File: src/rtl/regfile_pkg.sv
// Shared defaults for the bypassing register file.
// The zero register index is kept here so every file agrees on it.
package regfile_pkg;

    localparam int          DEFAULT_DATA_W = 32;
    localparam int          DEFAULT_ADDR_W = 5;
    localparam int unsigned ZERO_ADDR      = 0;

endpackage

File: src/rtl/regfile_read_port.sv
// One read port: same-cycle write-back bypass, zero-register forcing and the
// per-port share of the hazard stall.
module regfile_read_port
    import regfile_pkg::*;
#(
    parameter int DATA_W   = DEFAULT_DATA_W,
    parameter int ADDR_W   = DEFAULT_ADDR_W,
    parameter int ZERO_REG = 1
) (
    input  logic              rst_i,
    input  logic [ADDR_W-1:0] addr_i,
    input  logic [DATA_W-1:0] stored_i,
    input  logic              pending_i,
    input  logic              wr_i,
    input  logic [ADDR_W-1:0] control_i,
    input  logic [DATA_W-1:0] wdata_i,
    output logic [DATA_W-1:0] data_o,
    output logic              stall_o
);

    logic zero_hit_s;
    logic bypass_hit_s;

    assign zero_hit_s   = (ZERO_REG != 0) && (addr_i == ADDR_W'(ZERO_ADDR));
    assign bypass_hit_s = wr_i && (control_i == addr_i);

    // Data select: reset and zero register dominate, then bypass, then storage.
    always_comb begin
        data_o = {DATA_W{1'b0}};
        if (rst_i || zero_hit_s) begin
            data_o = {DATA_W{1'b0}};
        end else if (bypass_hit_s) begin
            data_o = wdata_i;
        end else begin
            data_o = stored_i;
        end
    end

    // A pending source is only a hazard if this cycle's write-back doesn't cover it.
    always_comb begin
        stall_o = 1'b0;
        if (rst_i || zero_hit_s) begin
            stall_o = 1'b0;
        end else begin
            stall_o = pending_i && !bypass_hit_s;
        end
    end

endmodule

File: src/rtl/regfile_bypass.sv
// Two-read/one-write register file with write-back bypass and a per-register
// outstanding-write scoreboard that raises stall on unresolved source hazards.
module regfile_bypass
    import regfile_pkg::*;
#(
    parameter int DATA_W   = DEFAULT_DATA_W,
    parameter int ADDR_W   = DEFAULT_ADDR_W,
    parameter int ZERO_REG = 1
) (
    input  logic                  clock,
    input  logic                  rst,
    input  logic [ADDR_W-1:0]     rs,
    input  logic [ADDR_W-1:0]     rt,
    output logic [DATA_W-1:0]     outputA,
    output logic [DATA_W-1:0]     outputB,
    input  logic                  wr,
    input  logic [ADDR_W-1:0]     control,
    input  logic [DATA_W-1:0]     write_back_reg,
    input  logic                  issue_valid,
    input  logic [ADDR_W-1:0]     issue_dest,
    output logic                  stall,
    output logic [2**ADDR_W-1:0]  pending
);

    localparam int DEPTH = 2**ADDR_W;

    logic [DATA_W-1:0] regs_q [DEPTH];
    logic [DEPTH-1:0]  pending_q;
    logic [DEPTH-1:0]  pending_d;
    logic              wr_en_s;
    logic              stall_a_s;
    logic              stall_b_s;

    assign wr_en_s = wr && !((ZERO_REG != 0) && (control == ADDR_W'(ZERO_ADDR)));

    // Scoreboard next state: clear on write-back first so a same-edge issue wins.
    always_comb begin
        pending_d = pending_q;
        if (wr) begin
            pending_d[control] = 1'b0;
        end else begin
            pending_d[control] = pending_q[control];
        end
        if (issue_valid) begin
            pending_d[issue_dest] = 1'b1;
        end else begin
            pending_d[issue_dest] = pending_d[issue_dest];
        end
        if (ZERO_REG != 0) begin
            pending_d[ADDR_W'(ZERO_ADDR)] = 1'b0;
        end else begin
            pending_d[ADDR_W'(ZERO_ADDR)] = pending_d[ADDR_W'(ZERO_ADDR)];
        end
    end

    // Storage and scoreboard state; reset wipes both without waiting for a clock.
    always_ff @(posedge clock or posedge rst) begin
        if (rst) begin
            for (int i = 0; i < DEPTH; i++) begin
                regs_q[i] <= {DATA_W{1'b0}};
            end
            pending_q <= {DEPTH{1'b0}};
        end else begin
            pending_q <= pending_d;
            if (wr_en_s) begin
                regs_q[control] <= write_back_reg;
            end
        end
    end

    regfile_read_port #(
        .DATA_W   (DATA_W),
        .ADDR_W   (ADDR_W),
        .ZERO_REG (ZERO_REG)
    ) u_port_a (
        .rst_i     (rst),
        .addr_i    (rs),
        .stored_i  (regs_q[rs]),
        .pending_i (pending_q[rs]),
        .wr_i      (wr),
        .control_i (control),
        .wdata_i   (write_back_reg),
        .data_o    (outputA),
        .stall_o   (stall_a_s)
    );

    regfile_read_port #(
        .DATA_W   (DATA_W),
        .ADDR_W   (ADDR_W),
        .ZERO_REG (ZERO_REG)
    ) u_port_b (
        .rst_i     (rst),
        .addr_i    (rt),
        .stored_i  (regs_q[rt]),
        .pending_i (pending_q[rt]),
        .wr_i      (wr),
        .control_i (control),
        .wdata_i   (write_back_reg),
        .data_o    (outputB),
        .stall_o   (stall_b_s)
    );

    assign stall   = stall_a_s | stall_b_s;
    assign pending = pending_q;

endmodule
File: config.mk
export PLATFORM = ihp-sg13g2
export DESIGN_NAME = regfile_bypass
export DESIGN_NICKNAME = d
export VERILOG_FILES = /design/src/rtl/regfile_pkg.sv /design/src/rtl/regfile_read_port.sv /design/src/rtl/regfile_bypass.sv
export SDC_FILE = /design/constraint.sdc
export NUM_CORES = 2
export LEC_CHECK = 0
export BUFFER_PORTS_ARGS = -buffer_cell sg13g2_buf_2
export CAP_MARGIN = 20
export CORE_AREA = 22 22 507 510
export CTS_BUF_LIST = sg13g2_buf_16
export CTS_CLUSTER_SIZE = 5
export DETAILED_ROUTE_END_ITERATION = 7
export DIE_AREA = 0 0 529 532
export GPL_ROUTABILITY_DRIVEN = 0
export GPL_TIMING_DRIVEN = 0
export PLACE_DENSITY = 0.59
export SLEW_MARGIN = 15
export SYNTH_ARGS = -nofsm -noshare
export SYNTH_HDL_FRONTEND = slang
export SYNTH_SLANG_ARGS = --single-unit
File: constraint.sdc
create_clock -name clock -period 26.2 [get_ports clock]
set_clock_uncertainty 0.05 [all_clocks]
set_input_delay 5.24 -clock clock [delete_from_list [all_inputs] [get_ports clock]]
set_output_delay 5.24 -clock clock [all_outputs]
set_load 0.03 [all_outputs]
==> flow_summary.ini <==
[yosys]
syn-cell-area_sq_mm = 0.1052
synth_nets = 4264
synth_seq_cells = 1023
synth_top_area_frac = 0.4763
yosysUniqueCellTypes = 41
synth_area_per_cell_sq_um = 25.00
yosysWarnings = 1
yosys_most_used_dff = dfrbpq_1
synth_area_leaders = dfrbpq_1 48%, mux2_1 21%, mux4_1 13%
synth_seq_area_share = 0.4763
yosysTopAreaCell = dfrbpq_1
synth_cells = 4208

[timing]
drv_fanout = 3
finalWorstPathRequiredPeriod_ns = 14.72
slew_headroom = 0.5689
post-route-period-util = 0.5620
setup_violations = 0
finalSetupTns_ns = 0
whs_ns = 0.2762
setup_ws_ns = 11.48
rsz0062_at_grt = false
max_slew.worst_pin.slew_ns = 1.081
hold_viol_final = 0
fmax_ghz = 0.06792
final_max_slew_viol_count = 0

[final_layout]
utilization = 0.5236
drive_above_1_share = 0.1645
final_cells = 5189
area_growth_pct = 16.73
design_area_sq_mm = 0.1228
nets = 5229

[clock_tree]
cts_htree_levels = 5
cts_setup_buffers = 0
cts_tree = done
clock_tree.root_cell = buf_16
clk_path_buf_depth = 4
cts.clk_slew.worst_paths_ns = 0.02
numCtsBuffers = 254
cts-hold-fix-buffers = 0
ctsResizeCount = 0
clock_latency_ns = 0.44
clock-sinks = 1023

[setup_path]
reg2reg_to = pending[1]
arrival_ns = 9.43
path_class = in2out
rrSetupSlack_ns = 25.64
cp_num_buf_inv = 10
cpPeakStageDelay_ns = 0.67
path_cells = buf_8 > buf_8 > buf_1 > buf_8 > buf_1 > buf_8 > buf_1 > buf_4 > buf_1 > mux4_1 > o21ai_1 > o21ai_1 > buf_2
cp-start-kind = input port
timing.rr.start = pending[1]
cp_slowest_cell = buf_1
path_max_fanout = 8
worstPathRequired_ns = 20.91
reg2regPathDepth = 2
cp-end-kind = output pin
critPathTopFamily = buffers and inverters

[route]
finalWirelength_um = 453600
dr.first_iter.drc_count = 6800
wire_per_inst_um = 87.41
drc = 0
drt_pass1_iterations = 5
vias = 48703
drtAntennaViolNets = 0
via_per_inst = 9.386

[place]
dp.cells = 4917
dp_hpwl_um = 354000
pre_cts_ws_ns = 11.68
portBuffers = 100
placedInstanceArea_sq_mm = 0.1107

[floorplanning]
row_count = 128
die_area_sq_mm = 0.2814
fp.dieW_um = 529
start_util = 0.4486
dieHeight_um = 532
core_area_sq_mm = 0.2346
pin_count = 153
nWellTaps = 0

[grt]
antenna_found_initial = 6
grt_pass1_vias = 44659
grt_pass1_wl_um = 566000
grt_start_max_net_pins = 17
grt_overflow = 0
grtUsageTotal = 0.2021

[worst_hold_path]
worstHoldEndpoint = regs_q[524]
worstHoldPathCells = 1
min_path_type = reg2reg
min_from = regs_q[524]

[run]
maxCapViolCount = 0

[power_and_ir_drop]
powerDensity_mw_per_mm2 = 45.18
ir_drop_uv = 785.4
p_leak_nw = 8107
power_mw = 5.549

[outcome]
violations = fanout limit
status = finished with violations
worst register-to-register path, stage delays in order (launching register included):
cell	delay, ns
dfrbpq_1	0.23
inv_1	0.06
o21ai_1	0.08
cells by family after synthesis:
family                 Yosys count  share of synthesized area
flip-flops                    1023                     0.4763
other                            1                 0.00006898
XOR/XNOR                        10                   0.001380
AO/OA/AOI/OAI                  591                    0.06438
buffers and inverters          585                    0.08500
multiplexers                  1560                     0.3346
AND/OR/NAND/NOR                438                    0.03823
cells in the final DEF (no fill, tap or decap), drive strengths merged:
master,netlist,routed
buf,549,1525
mux2,1214,1214
dfrbpq,1023,1023
mux4,346,346
o21ai,267,267
a221oi,230,230
nand2,130,130
nand3,81,81
a22oi,69,69
nand2b,54,54
nor2,54,54
nor2b,46,46
inv,36,37
a21oi,16,16
nand3b,14,14
and4,14,14
and2,12,12
nand4,10,10
a21o,9,9
xor2,8,8
and3,5,5
nor4,5,5
antennanp,0,4
or3,4,4
nor3,4,4
or4,3,3
xnor2,2,2
or2,2,2
tielo,1,1
state kept, by name (all words and copies together) (netlist names):
| signal | cells |
|---|---|
| pending | 31 |
| regs_q | 992 |
worst max-delay path by stage:
stage | from | endpoint | slack (ns) | cells after the start
after floorplan | rst | pending[10] | 3.49 | 2
after global placement | rst | regs_q[535] | -4.63 | 2
after detailed placement | rt[1] | outputB[29] | 11.68 | 13
after CTS | rt[1] | outputB[29] | 11.67 | 13
after global routing | rt[1] | outputB[29] | 11.52 | 13
final | rt[1] | outputB[29] | 11.48 | 13
layer usage:
metal   wire length (um)  global-route usage  vias to the layer above
Metal2            174900              0.4179                    24519
Metal3            199600              0.3222                     4527
Metal5              9993             0.01206                        -
Metal4             69010             0.07093                      460
Metal1                 -                   -                    19197
Yosys cell counts, types with 2 or more instances:
library cell,n
nor2b_1,45
a21o_1,9
inv_1,33
xor2_1,8
buf_8,189
mux4_1,346
nor2_2,9
or3_1,4
xnor2_1,2
a22oi_1,69
nand3_1,81
nand2_1,100
mux2_1,1214
or4_1,3
inv_2,3
nand2_2,30
and4_1,14
o21ai_1,267
and2_1,12
buf_4,154
nand2b_1,53
nand3b_1,14
a21oi_1,15
or2_1,2
buf_2,74
dfrbpq_1,1023
buf_16,11
nor3_1,3
nor4_2,2
nor2_1,45
nand4_1,10
a221oi_1,230
and3_1,4
buf_1,121
nor4_1,3
area by class of cell:
| class | count | area (sq um) |
|---|---|---|
| flip-flops and latches | 1023 | 50120 |
| plain buffers | 549 | 8742 |
| diodes | 4 | 21.77 |
| tie cells | 1 | 7.258 |
| repair buffers | 709 | 5458 |
| clock buffers | 267 | 12110 |
| inverters | 36 | 201.4 |
| multi-input cells | 2599 | 46150 |
| fillers | 11978 | 111700 |
| clock inverters | 1 | 7.258 |
power breakdown:
group / total [mW] / switching, mW / internal (mW)
Combinational: 0.737 / 0.360 / 0.377
Sequential: 2.69 / 0.176 / 2.51
Clock: 2.12 / 0.638 / 1.48
(Power assumes the default switching activity.)
